File: config.mk
export PLATFORM = ihp-sg13g2
export DESIGN_NAME = id_ex_ctrl_pipe
export DESIGN_NICKNAME = d
export VERILOG_FILES = /design/src/rtl/decode_pkg.sv /design/src/rtl/ctrl_decode_comb.sv /design/src/rtl/id_ex_ctrl_pipe.sv
export SDC_FILE = /design/constraint.sdc
export NUM_CORES = 1
export LEC_CHECK = 0
export ABC_AREA = 1
export BUFFER_PORTS_ARGS = -buffer_cell sg13g2_buf_2
export CAP_MARGIN = 40
export CORE_UTILIZATION = 35
export CTS_CLUSTER_DIAMETER = 40
export CTS_CLUSTER_SIZE = 7
export DETAILED_ROUTE_END_ITERATION = 10
export GPL_TIMING_DRIVEN = 1
export PLACE_DENSITY = 0.57
export SYNTH_ARGS = -nofsm -noshare
export SYNTH_HDL_FRONTEND = slang
export SYNTH_SLANG_ARGS = --single-unit
File: constraint.sdc
create_clock -name clk -period 3.4 [get_ports clk]
set_input_delay 0.68 -clock clk [delete_from_list [all_inputs] [get_ports clk]]
set_output_delay 0.68 -clock clk [all_outputs]
set_load 0.05 [all_outputs]
File: src/rtl/decode_pkg.sv
// Shared decode definitions for the ID/EX control pipe: opcodes, ResultSrc/ALUOp
// encodings and the packed control bundle captured in the ID/EX register.
package decode_pkg;

    localparam logic [6:0] OP_R     = 7'b0110011;
    localparam logic [6:0] OP_I     = 7'b0010011;
    localparam logic [6:0] OP_LOAD  = 7'b0000011;
    localparam logic [6:0] OP_S     = 7'b0100011;
    localparam logic [6:0] OP_B     = 7'b1100011;
    localparam logic [6:0] OP_JAL   = 7'b1101111;
    localparam logic [6:0] OP_JALR  = 7'b1100111;
    localparam logic [6:0] OP_LUI   = 7'b0110111;
    localparam logic [6:0] OP_AUIPC = 7'b0010111;

    localparam int unsigned ALUOP_ENC_W = 3;
    localparam int unsigned REG_FIELD_W = 5;

    typedef enum logic [1:0] {
        RES_ALU = 2'b00,
        RES_MEM = 2'b01,
        RES_PC4 = 2'b10,
        RES_IMM = 2'b11
    } res_t;

    typedef enum logic [ALUOP_ENC_W-1:0] {
        ALU_R     = 3'd0,
        ALU_I     = 3'd1,
        ALU_BR    = 3'd2,
        ALU_ADD   = 3'd3,
        ALU_OTHER = 3'd4
    } aluop_t;

    typedef struct packed {
        logic                   regwrite;
        logic                   alusrc;
        logic                   memread;
        logic                   memwrite;
        logic                   branch;
        logic                   jump;
        logic                   jalr;
        res_t                   resultsrc;
        aluop_t                 aluop;
        logic [REG_FIELD_W-1:0] rd;
        logic [REG_FIELD_W-1:0] rs1;
        logic [REG_FIELD_W-1:0] rs2;
        logic [2:0]             funct3;
        logic                   illegal;
    } ctrl_t;

endpackage

File: src/rtl/ctrl_decode_comb.sv
// Combinational opcode -> ctrl_t decoder with rs1/rs2 usage flags.
// Register fields are zeroed where the instruction format has no such field.
module ctrl_decode_comb
    import decode_pkg::*;
(
    input  logic [31:0] i_instr,
    output ctrl_t       o_ctrl,
    output logic        o_rs1_used,
    output logic        o_rs2_used
);

    logic [6:0] w_op;
    logic       w_rd_used;
    logic       w_unused;

    assign w_op     = i_instr[6:0];
    assign w_unused = ^i_instr[31:25];

    always_comb begin
        o_ctrl        = '0;
        o_ctrl.aluop  = ALU_OTHER;
        o_ctrl.funct3 = i_instr[14:12];
        o_rs1_used    = 1'b0;
        o_rs2_used    = 1'b0;
        unique case (w_op)
            OP_R: begin
                o_ctrl.regwrite = 1'b1;
                o_ctrl.aluop    = ALU_R;
                o_rs1_used      = 1'b1;
                o_rs2_used      = 1'b1;
            end
            OP_I: begin
                o_ctrl.regwrite = 1'b1;
                o_ctrl.alusrc   = 1'b1;
                o_ctrl.aluop    = ALU_I;
                o_rs1_used      = 1'b1;
            end
            OP_LOAD: begin
                o_ctrl.regwrite  = 1'b1;
                o_ctrl.alusrc    = 1'b1;
                o_ctrl.memread   = 1'b1;
                o_ctrl.resultsrc = RES_MEM;
                o_ctrl.aluop     = ALU_ADD;
                o_rs1_used       = 1'b1;
            end
            OP_S: begin
                o_ctrl.alusrc   = 1'b1;
                o_ctrl.memwrite = 1'b1;
                o_ctrl.aluop    = ALU_ADD;
                o_rs1_used      = 1'b1;
                o_rs2_used      = 1'b1;
            end
            OP_B: begin
                o_ctrl.branch = 1'b1;
                o_ctrl.aluop  = ALU_BR;
                o_rs1_used    = 1'b1;
                o_rs2_used    = 1'b1;
            end
            OP_JAL: begin
                o_ctrl.regwrite  = 1'b1;
                o_ctrl.jump      = 1'b1;
                o_ctrl.resultsrc = RES_PC4;
            end
            OP_JALR: begin
                o_ctrl.regwrite  = 1'b1;
                o_ctrl.alusrc    = 1'b1;
                o_ctrl.jump      = 1'b1;
                o_ctrl.jalr      = 1'b1;
                o_ctrl.resultsrc = RES_PC4;
                o_ctrl.aluop     = ALU_ADD;
                o_rs1_used       = 1'b1;
            end
            OP_LUI: begin
                o_ctrl.regwrite  = 1'b1;
                o_ctrl.resultsrc = RES_IMM;
            end
            OP_AUIPC: begin
                o_ctrl.regwrite = 1'b1;
                o_ctrl.alusrc   = 1'b1;
                o_ctrl.aluop    = ALU_ADD;
            end
            default: o_ctrl.illegal = 1'b1;
        endcase
        // Every writing opcode has an rd field; nothing else does.
        w_rd_used  = o_ctrl.regwrite;
        o_ctrl.rd  = w_rd_used  ? i_instr[11:7]  : '0;
        o_ctrl.rs1 = o_rs1_used ? i_instr[19:15] : '0;
        o_ctrl.rs2 = o_rs2_used ? i_instr[24:20] : '0;
    end

endmodule

File: src/rtl/id_ex_ctrl_pipe.sv
// ID/EX control register with valid/ready handshake, load-use bubble and flush kill.
// Optional perf counters (stall_count, flush_count) under DECODE_PERF_CNT_EN.
module id_ex_ctrl_pipe
    import decode_pkg::*;
#(
    parameter int unsigned ALUOP_W    = 3,
    parameter int unsigned REG_ADDR_W = 5
) (
    input  logic                  clk,
    input  logic                  rst,
    input  logic                  id_valid,
    input  logic [31:0]           id_instr,
    output logic                  id_ready,
    input  logic                  ex_ready,
    input  logic                  flush,
    output logic                  hazard_stall,
    output logic                  ex_valid,
    output logic                  ex_regwrite,
    output logic                  ex_alusrc,
    output logic                  ex_memread,
    output logic                  ex_memwrite,
    output logic                  ex_branch,
    output logic                  ex_jump,
    output logic                  ex_jalr,
    output logic [1:0]            ex_resultsrc,
    output logic [ALUOP_W-1:0]    ex_aluop,
    output logic [REG_ADDR_W-1:0] ex_rd,
    output logic [REG_ADDR_W-1:0] ex_rs1,
    output logic [REG_ADDR_W-1:0] ex_rs2,
    output logic [2:0]            ex_funct3,
    output logic                  ex_illegal
`ifdef DECODE_PERF_CNT_EN
    ,
    output logic [31:0]           stall_count,
    output logic [31:0]           flush_count
`endif
);

    ctrl_t w_dec;
    logic  w_rs1_used;
    logic  w_rs2_used;
    logic  w_hold;
    logic  w_rs1_hit;
    logic  w_rs2_hit;
    logic  r_valid;
    ctrl_t r_ctrl;

    ctrl_decode_comb u_decode (
        .i_instr    (id_instr),
        .o_ctrl     (w_dec),
        .o_rs1_used (w_rs1_used),
        .o_rs2_used (w_rs2_used)
    );

    assign w_rs1_hit    = w_rs1_used & (w_dec.rs1 == r_ctrl.rd);
    assign w_rs2_hit    = w_rs2_used & (w_dec.rs2 == r_ctrl.rd);
    assign hazard_stall = r_valid & r_ctrl.memread & (r_ctrl.rd != '0) & id_valid
                        & (w_rs1_hit | w_rs2_hit);
    assign w_hold       = r_valid & ~ex_ready;
    assign id_ready     = ~rst & (flush | (~w_hold & ~hazard_stall));

    always_ff @(posedge clk) begin
        if (rst || flush) begin
            r_valid <= 1'b0;
            r_ctrl  <= '0;
        end else if (w_hold) begin
            r_valid <= r_valid;
            r_ctrl  <= r_ctrl;
        end else if (hazard_stall) begin
            r_valid <= 1'b0;
            r_ctrl  <= '0;
        end else begin
            r_valid <= id_valid;
            r_ctrl  <= w_dec;
        end
    end

`ifdef DECODE_PERF_CNT_EN
    logic [31:0] r_stall_count;
    logic [31:0] r_flush_count;

    always_ff @(posedge clk) begin
        if (rst) begin
            r_stall_count <= '0;
            r_flush_count <= '0;
        end else begin
            if (hazard_stall && !flush) r_stall_count <= r_stall_count + 32'd1;
            if (flush)                  r_flush_count <= r_flush_count + 32'd1;
        end
    end

    assign stall_count = r_stall_count;
    assign flush_count = r_flush_count;
`endif

    assign ex_valid     = r_valid;
    assign ex_regwrite  = r_ctrl.regwrite;
    assign ex_alusrc    = r_ctrl.alusrc;
    assign ex_memread   = r_ctrl.memread;
    assign ex_memwrite  = r_ctrl.memwrite;
    assign ex_branch    = r_ctrl.branch;
    assign ex_jump      = r_ctrl.jump;
    assign ex_jalr      = r_ctrl.jalr;
    assign ex_resultsrc = r_ctrl.resultsrc;
    assign ex_aluop     = ALUOP_W'(r_ctrl.aluop);
    assign ex_rd        = REG_ADDR_W'(r_ctrl.rd);
    assign ex_rs1       = REG_ADDR_W'(r_ctrl.rs1);
    assign ex_rs2       = REG_ADDR_W'(r_ctrl.rs2);
    assign ex_funct3    = r_ctrl.funct3;
    assign ex_illegal   = r_ctrl.illegal;

endmodule

==> results by group, run 1 <==
Yosys
  • Cells after Synth: between 200 and 250
  • Cell taking the most area after synthesis: dfrbpq_1
  • Post-synth top cells: 32 x a21oi_1, 31 x dfrbpq_1, 31 x nand2_1, 18 x nand4_1, 16 x nand3_1
  • Seq/Total Area, Yosys: between 40 and 50%
  • Most common flop cell mapped by yosys: dfrbpq_1
  • Synth top area share: between 40% and 50%
  • Synth warn: 1
  • Most common cell in the netlist: a21oi_1
  • Synth area leaders: dfrbpq_1 49%, a21oi_1 9.4%, nand2_1 7.3%
  • Synthesized cell area: slightly above 3000 um2
  • Synth cell types: 25
  • Seq cells post-synth: 31
  • Syn Area/Cell: 15.3 um2

Floorplan
  • Die area: 16700 um2
  • DIE WIDTH: between 100 and 150 um
  • Die Y: about 130 um
  • Num ports: 71
  • Initial core utilization: a little over a third
  • Core Footprint: 8490 um2
  • Num tapcells: 0
  • Rows: 24

Final layout
  • Area growth syn-to-layout: 28.7%
  • Share of cells above drive strength 1: around 27%
  • Final nets: around 350
  • Antenna fix cells: 0

Detailed routing
  • Routed WL per cell: between 20 and 25 um
  • Wire length on Metal3: 3330 um
  • Total wire length: 7140 um
  • DRC: 0
  • DRT iter0 DRCs: 89
  • Via-per-instance ratio: between 5 and 6
  • Post-DRT Antenna Nets: 0
  • Metal4 wire len: ~220 um
  • Pre-antenna DRT Iters: 4
  • Metal2 WL: roughly 3600 um
  • Vias: roughly 1600

STA
  • Period utilisation layout: between 70% and 80%
  • Max-slew violation count: 0
  • Slew margin rel.: between 80% and 90%
  • Worst-Margin Slew: ~340 ps
  • Peak Freq: 399 MHz
  • Clock Skews: ~5.8 ps
  • Setup_tns: 0 ps
  • Final setup violation count: 0
  • Pins over their fanout limit: 0
  • Fin. Hold Viols: 0
  • RSZ-0062 raised after global routing: false
  • Min Tclk post-route: 2510 ps

Hold path
  • Worst hold path class: reg2reg
  • Min-Delay Path Depth: 2

GRT
  • Vias in the first global route: roughly 1700
  • Largest net degree at the start of global routing: 9
  • Initial antenna violation count: 0
  • First-pass GRT wire length: 10900 um
  • Grt total ovfl: 0
  • Overall Global Routing Usage: about 6.2%

Clocking
  • CTS max path bufs: 2
  • H-Tree Depth: 3
  • Clock root cell: buf_4
  • CTS tree: built
  • Skew-Pair Late Insertion Delay: 230 ps
  • Count of cells resized by post-cts repair: 0
  • Clock Pin Slew Worst Setup and Hold Paths: ~40 ps
  • CTS Buf Count: 9
  • Clock sinks: 31
  • Setup bufs post-CTS: 0
  • # hold bufs at CTS: 0

Pwr
  • Tot Pwr: around 750 uW
  • Worst vdd ir: roughly 1.4 mV
  • Leak pwr: ~0.3 uW
  • PwrDens: 187 nW/um2

Worst setup path
  • Worst EP required: around 2700 ps
  • CP startpoint kind: primary input
  • Critical Path AT: roughly 1800 ps
  • Reg2reg path depth: 10
  • Setup CP Type: in2out
  • Critical Path Fanout Max: 7
  • Crit. End Element: output pin

Place
  • Gpl congestion: between 0.4 and 0.5
  • Detail Placement HPWL: approximately 5700 um
  • Port Buf Inserts: 63

Job
  • Total of max-cap violations: 0

Outcome
  • Outcome: completed
metal layers:
layer / part of all wire (%) / up-vias / GRT usage, %
Metal5: 0.31 / - / 0
Metal4: 3.0 / 2 / 0.287
Metal3: 47 / 32 / 10.1
Metal2: 50 / 705 / 14.8
Metal1: - / 900 / -
layout make-up:
cell class,instances,area [um2]
Tie cell,31,225
Timing Repair Buffer,78,680
Clock inverter,1,5.44
Multi-Input combinational cell,147,1380
Fill cell,536,4500
Sequential cell,31,1520
Inverter,10,58.1
Clock buffer,9,131
sequential cells by signal (all words and copies together) (netlist names), 2 cells and up:
register	cells
ex_aluop	3
ex_funct3	3
ex_rd	5
ex_resultsrc	2
ex_rs1	5
ex_rs2	5
through the flow:
stage | instances | area (um2) | util (%) | setup slack [ps] | hold WS (ps)
after floorplan | 233 | 3320 | - | 1030 | 432
after global placement | 297 | 3860 | 45.4 | 904 | 293
after detailed placement | 297 | 3860 | 45.4 | 878 | 296
after CTS | 307 | 3990 | 47.0 | 875 | 310
after global routing | 307 | 3990 | 47.0 | 774 | 323
final | 307 | 3990 | 47.0 | 892 | 304
critical path: stages:
cell and delay (ps):
buf_2 60, inv_2 50, nor2_1 90, o21ai_1 110
nand3_1 310, nand2_2 70, nand2_1 70, nand2_2 70
buf_1 140, inv_1 50, buf_2 140
cells by family (layout without fill, tap and decap cells):
logic type	count (synthesis)	count (layout)	share of synthesized area, %
AO/OA/AOI/OAI	40	40	11.7
XOR/XNOR	9	9	4.21
buffers and inverters	24	98	6.49
flip-flops	31	31	48.9
other	1	31	0.234
AND/OR/NAND/NOR	98	98	28.4
cell usage in the layout (no fill, tap or decap), drive strengths merged, types with 2 or more instances in the layout:
master  instances
inv            11
nor3            3
nand2          35
buf            87
nand4          18
dfrbpq         31
nand3          16
tiehi          31
xnor2           6
o21ai           8
a21oi          32
nand3b          2
nor2           11
nand2b          3
nor2b           9
xor2            3
report_power, final:
group | internal, uW | switching, uW | total (uW)
registers | 498 | 1.76 | 500
clock network | 97.5 | 91.2 | 189
logic | 21.4 | 36.8 | 58.2
total | 617 | 130 | 747
worst paths after layout:
path,from,endpoint,slack [ps]
setup / recovery,id_instr[4],hazard_stall,890
hold / removal,ex_rs2[1],ex_rs2[1],300
setup reg to reg,ex_rd[2],ex_rs2[0],2080
hold reg to reg,ex_rs2[1],ex_rs2[1],300
Note: power is estimated with default switching activity, not from simulation.
==> run 2, diff against run 1 <==
ABC_AREA = 0   (was 1)
clock period = 2.2 ns   (was 3.4 ns; I/O delays follow)
==> results by group, run 2 <==
GRT
  • Overall Global Routing Usage: under 10%
  • Grt total ovfl: 0
  • First-pass GRT wire length: roughly 14000 um
  • Initial antenna violation count: 0
  • Vias in the first global route: between 2000 and 2500
  • Largest net degree at the start of global routing: 9

STA
  • Final setup violation count: 0
  • Clock Skews: between 9 and 10 ps
  • Slew margin rel.: a little under nine tenths
  • Min Tclk post-route: 1900 ps
  • Peak Freq: about 530 MHz
  • Worst-Margin Slew: roughly 350 ps
  • Setup_tns: 0 ps
  • RSZ-0062 raised after global routing: false
  • Fin. Hold Viols: 0
  • Setup ws final: approximately 300 ps
  • Max-slew violation count: 0
  • Pins over their fanout limit: 0
  • Period utilisation layout: 86.2%

Yosys
  • Synth cell types: 29
  • Synth warn: 1
  • Cell taking the most area after synthesis: dfrbpq_1
  • Seq cells post-synth: 31
  • Synthesized cell area: around 3700 um2
  • Seq/Total Area, Yosys: between 40 and 50%
  • Synth area leaders: dfrbpq_1 41%, nand3_1 7.1%, nand2_1 6.3%
  • Syn Area/Cell: 14.9 um2
  • Cells after Synth: 248
  • Post-synth top cells: 32 x nand2_1, 31 x dfrbpq_1, 29 x nand3_1, 19 x a22oi_1, 16 x and2_1
  • Synth top area share: 41.2%
  • Most common flop cell mapped by yosys: dfrbpq_1
  • Most common cell in the netlist: nand2_1

Worst setup path
  • Slowest stage cell, crit path: nand3b_1
  • R2R setup slack: approximately 800 ps
  • Critical path cell sequence: buf_2, nand3b_1, nor4_2, nand3_1, nand2_1, a221oi_1, buf_2
  • Reg2reg path depth: 6
  • Worst Setup SP: id_instr[3]
  • Critical Path AT: roughly 1500 ps
  • Reg2reg end: ex_regwrite
  • Crit. path cell count: 7
  • Crit path capture: id_ready
  • Worst path bufs/invs: 2
  • CP top delay family: simple AND/OR/NAND/NOR gates
  • CP startpoint kind: primary input
  • Reg2reg start: ex_rd[1]
  • Worst EP required: roughly 1800 ps
  • Crit. End Element: output pin
  • Worst path max stage delay: ~230 ps
  • Critical Path Fanout Max: 5
  • Setup CP Type: in2out
  • Top cell by count, worst path: buf_2

Final layout
  • Commonest non-fill, non-tap cell in the layout: buf_2
  • Final nets: between 300 and 400
  • Share of cells above drive strength 1: 21.1%
  • Area growth syn-to-layout: 22.2%
  • # fillers: 670
  • Antenna fix cells: 0
  • Highest-count cells in the layout ignoring fill and taps: 63 x buf_2, 32 x nand2_1, 31 x dfrbpq_1, 31 x tiehi, 29 x nand3_1

Clocking
  • CTS Buf Count: 9
  • Count of cells resized by post-cts repair: 0
  • Setup bufs post-CTS: 0
  • # hold bufs at CTS: 0
  • Skew-Pair Late Insertion Delay: ~230 ps
  • H-Tree Depth: 3
  • Clock root cell: buf_4
  • Clock sinks: 31
  • CTS max path bufs: 2
  • Clock Pin Slew Worst Setup and Hold Paths: ~40 ps
  • CTS tree: built

Place
  • Detail Placement HPWL: 6990 um
  • Pre-CTS setup slack: 283 ps
  • Port Buf Inserts: 63
  • Gpl congestion: 0.514

Floorplan
  • Rows: 26
  • Num ports: 71
  • Num tapcells: 0
  • DIE WIDTH: ~140 um
  • Die Y: approximately 140 um
  • Core Footprint: ~10000 um2
  • Initial core utilization: approximately 37%
  • Die area: between 15000 and 20000 um2

Outcome
  • Outcome: completed

Detailed routing
  • Vias: around 2000
  • Total wire length: slightly below 9000 um
  • Metal2 WL: around 4500 um
  • DRT iter0 DRCs: approximately 140
  • Via-per-instance ratio: 5.55
  • Routed WL per cell: 24.5 um
  • Wire length on Metal3: between 4000 and 5000 um
  • DRC: 0
  • Metal4 wire len: 167 um
  • Post-DRT Antenna Nets: 0
  • Pre-antenna DRT Iters: 4

Pwr
  • Leak pwr: 0.356 uW
  • Worst vdd ir: ~2.6 mV
  • PwrDens: ~260 nW/um2

Hold path
  • Worst hold path class: reg2reg

Job
  • Total of max-cap violations: 0
## run 2: cell types whose count changed after synthesis, sizes merged, moves of 5 or more
cell | before | now
a21oi | 32 | 11
a22oi | 0 | 19
and2 | 0 | 16
and3 | 0 | 6
inv | 10 | 5
nand3 | 16 | 29
nand4 | 18 | 9
nor2b | 9 | 3
nor3 | 3 | 10
o21ai | 8 | 14
xnor2 | 6 | 1
xor2 | 3 | 9
## run 2: report_power, final
group          internal (uW)  switching (uW)  total (uW)
registers                774            4.39         778
clock network            151             142         293
logic                   41.5            70.5         112
## run 2: cell families after synthesis
kind of cell | count (synthesis) | share of synthesized area (%)
other | 1 | 0.197
AND/OR/NAND/NOR | 134 | 33.0
XOR/XNOR | 10 | 3.93
flip-flops | 31 | 41.2
AO/OA/AOI/OAI | 49 | 13.6
buffers and inverters | 23 | 8.11
## run 2: routing by layer
metal	up-vias	global-route usage, %	part of all wire (%)
Metal1	1093	-	-
Metal2	863	16.0	52
Metal3	19	10.4	47
Metal4	0	0.317	1.9
Metal5	-	0	0
## run 2: worst min-delay path by stage
stage,from,cells past startpoint,to
after floorplan,ex_illegal,2,ex_illegal
after global placement,ex_illegal,2,ex_illegal
after detailed placement,ex_illegal,2,ex_illegal
after CTS,ex_illegal,2,ex_illegal
after global routing,ex_illegal,2,ex_illegal
final,ex_illegal,2,ex_illegal
## run 2: worst reg2reg max path: cells and delay by family, from the launching register on
family / cells / stage delay [ps]
DFF: 1 / 250
buffers and inverters: 2 / 400
AOI/OAI and AO/OA: 1 / 210
and+or+nand+nor: 3 / 420
## run 2: cell type report
cell class / instances / area (um2) / share of cell area, %
clock inverter: 1 / 5.44 / 0.121
timing repair buffer: 86 / 738 / 16.4
sequential: 31 / 1520 / 33.7
multi-input combinational: 193 / 1870 / 41.4
clock buffer: 9 / 131 / 2.90
inverter: 5 / 27.2 / 0.603
tie: 31 / 225 / 4.99
## run 2: per-stage QoR
stage | hold slack [ps] | utilization, % | std cells | area, um2 | power, uW
after floorplan | 414 | - | 278 | 3910 | 859
after global placement | 293 | 43.5 | 346 | 4370 | 898
after detailed placement | 292 | 43.5 | 346 | 4370 | 899
after CTS | 303 | 44.9 | 356 | 4510 | 1200
after global routing | 329 | 44.9 | 356 | 4510 | 1230
final | 297 | 44.9 | 356 | 4510 | 1180
==> run 3, diff against run 2 <==
CTS_CLUSTER_SIZE = not set   (was 7)
PLACE_DENSITY = 0.58   (was 0.57)
SYNTH_HIERARCHICAL = 1   (was not set)
==> results by group, run 3 <==
GRT
  • Vias in the first global route: 1715
  • First-pass GRT wire length: about 11000 um
  • Initial antenna violation count: 0
  • Grt total ovfl: 0
  • Overall Global Routing Usage: 5.80%
  • Largest net degree at the start of global routing: 9

STA
  • Min Hold Slack: roughly 280 ps
  • Max-slew violation count: 0
  • Period utilisation layout: between 90% and 100%
  • Worst-Margin Slew: 240 ps
  • Pins over their fanout limit: 0
  • RSZ-0062 raised after global routing: true
  • Min Tclk post-route: 2170 ps
  • Setup ws final: between 30 and 40 ps
  • Peak Freq: around 460 MHz
  • Slew margin rel.: between 90% and 100%
  • Clock Skews: between 4 and 5 ps
  • Final setup violation count: 0
  • Fin. Hold Viols: 0

Floorplan
  • Die area: between 15000 and 20000 um2
  • Num tapcells: 0
  • DIE WIDTH: 133 um
  • Die Y: between 100 and 150 um
  • Num ports: 71
  • Core Footprint: around 9000 um2
  • Rows: 25
  • Initial core utilization: 36.5%

Yosys
  • Synth top area share: a little under half
  • Largest family of logic cells by synthesized area: simple AND/OR/NAND/NOR gates
  • Most common flop cell mapped by yosys: dfrbpq_1
  • Post-synth top cells: 39 x o21ai_1, 36 x inv_1, 36 x nand2_1, 32 x dfrbpq_1, 15 x and2_1
  • Synth warn: 4
  • Compound-Gate Fraction of Synth Area: a little over an eighth
  • Synthesized cell area: 3340 um2
  • Cell taking the most area after synthesis: dfrbpq_1
  • Post-synthesis mux area share: 0%
  • Most common cell in the netlist: o21ai_1
  • Seq/Total Area, Yosys: approximately 47%
  • Cells after Synth: roughly 230
  • Seq cells post-synth: 32
  • Simple-gate area share of the yosys netlist: about a quarter
  • Synth cell types: 27
  • Syn Area/Cell: roughly 14 um2
  • Synth area leaders: dfrbpq_1 47%, o21ai_1 11%, nand2_1 7.8%
  • XOR/XNOR Fraction of Synth Area: 4.35%

Final layout
  • Antenna fix cells: 0
  • Commonest non-fill, non-tap cell in the layout: buf_2
  • Share of cells above drive strength 1: 23.9%
  • Highest-count cells in the layout ignoring fill and taps: 61 x buf_2, 39 x o21ai_1, 36 x inv_1, 36 x nand2_1, 34 x buf_1
  • Area growth syn-to-layout: 33.8%
  • Final nets: 395
  • Final core occ: between 40% and 50%

Clocking
  • CTS max path bufs: 2
  • Clock Pin Slew Worst Setup and Hold Paths: around 40 ps
  • Clock root cell: buf_4
  • CTS Buf Count: 9
  • H-Tree Depth: 3
  • Skew-Pair Late Insertion Delay: between 200 and 250 ps
  • # hold bufs at CTS: 0
  • Clock sinks: 32
  • CTS tree: built

Detailed routing
  • DRC: 0
  • DRT iter0 DRCs: 97
  • Routed WL per cell: about 20 um
  • Total wire length: 7010 um
  • Vias: roughly 1600
  • Pre-antenna DRT Iters: 4
  • Via-per-instance ratio: 4.61
  • Post-DRT Antenna Nets: 0

Worst setup path
  • Crit path capture: hazard_stall
  • Worst path max stage delay: ~150 ps
  • Crit. End Element: output pin
  • CP top delay family: simple AND/OR/NAND/NOR gates
  • Critical Path AT: roughly 1700 ps
  • CP startpoint kind: primary input
  • Reg2reg path depth: 8
  • Crit. path cell count: 12
  • Reg2reg start: ex_rd[4]
  • Reg2reg end: ex_rs2[4]
  • Worst EP required: 1760 ps
  • Critical Path Fanout Max: 6
  • Setup CP Type: in2out
  • Worst Setup SP: id_instr[6]
  • Critical path cell sequence: buf_16, buf_1, and2_1, nor4_2, buf_2, and2_1, xor2_1, nor4_2, a22oi_1, buf_1, nor2_1, buf_8
  • R2R setup slack: approximately 840 ps
  • Worst path bufs/invs: 5
  • Slowest stage cell, crit path: buf_2

Place
  • Detail Placement HPWL: 5740 um
  • Gpl congestion: roughly 0.48
  • Port Buf Inserts: 63
  • Pre-CTS setup slack: -53.2 ps

Pwr
  • Tot Pwr: approximately 1200 uW
  • PwrDens: roughly 270 nW/um2
  • Leak pwr: about 0.31 uW
  • Worst vdd ir: 2.27 mV

Outcome
  • Outcome: completed

Hold path
  • Worst hold path class: reg2reg

Job
  • Total of max-cap violations: 0
[run 3: cell count changes in the layout (fill, tap and decap cells not counted), moves of 8 or more]
cell,change
o21ai_1,+25
nor2_1,-8
a22oi_1,-18
inv_1,+30
nand3_1,-26
buf_1,+11
nand4_1,-8
[run 3: repair_timing]
| item | 4_1_cts | 5_1_grt |
|---|---|---|
| gates resized for setup | 4 | 6 |
| setup buffers | 1 | 2 |
| pin swaps | 2 | 8 |
| endpoints found under the setup margin | 2 | 2 |
[run 3: layer usage]
| metal | GRT usage [%] | up-vias | wire length (um) |
|---|---|---|---|
| Metal1 | - | 973 | - |
| Metal2 | 14.5 | 665 | 3870 |
| Metal3 | 9.29 | 4 | 3120 |
| Metal4 | 0 | 0 | 13 |
| Metal5 | 0 | - | 0 |
[run 3: power breakdown]
| part | switching [uW] | internal, uW |
|---|---|---|
| Combinational | 59.5 | 46.9 |
| Sequential | 2.66 | 794 |
| Clock | 139 | 149 |
[run 3: metrics by stage]
step / cells / instance area, um2 / TNS (ps)
6_report: 356 / 4470 / 0
5_1_grt: 356 / 4470 / -171
4_1_cts: 354 / 4390 / 0
3_5_place_dp: 344 / 4230 / -86.1
3_3_place_gp: 344 / 4230 / -99.6
2_1_floorplan: 262 / 3570 / 0
[run 3: kinds of logic (layout without fill, tap and decap cells)]
logic type | after synthesis | in the layout
flip-flops | 32 | 32
XOR/XNOR | 10 | 10
other | 1 | 32
buffers and inverters | 53 | 147
AO/OA/AOI/OAI | 48 | 48
AND/OR/NAND/NOR | 87 | 87
[run 3: area by class of cell]
type / count / area [um2]
clock buffers: 9 / 131
fillers: 586 / 4690
inverters: 36 / 196
multi-input cells: 145 / 1380
flip-flops and latches: 32 / 1570
tie cells: 32 / 232
repair buffers: 102 / 969
[run 3: worst min path at each step]
stage / from / end / slack, ps / cells after the start
finish: ex_rs1[1] / ex_rs1[1] / 280 / 2
global route: ex_resultsrc[0] / ex_resultsrc[0] / 290 / 2
floorplan: ex_aluop[0] / ex_aluop[0] / 410 / 2
global placement: ex_rs2[1] / ex_rs2[1] / 270 / 2
CTS: ex_resultsrc[0] / ex_resultsrc[0] / 290 / 2
detailed placement: ex_rs1[1] / ex_rs1[1] / 280 / 2
[run 3: worst register-to-register path, delay by kind of cell, from the launching register on]
family          cells  stage delay (ps)
simple gates        1              150
buf+inv             3              360
flops               1              230
compound gates      3              370
xor+xnor            1              130
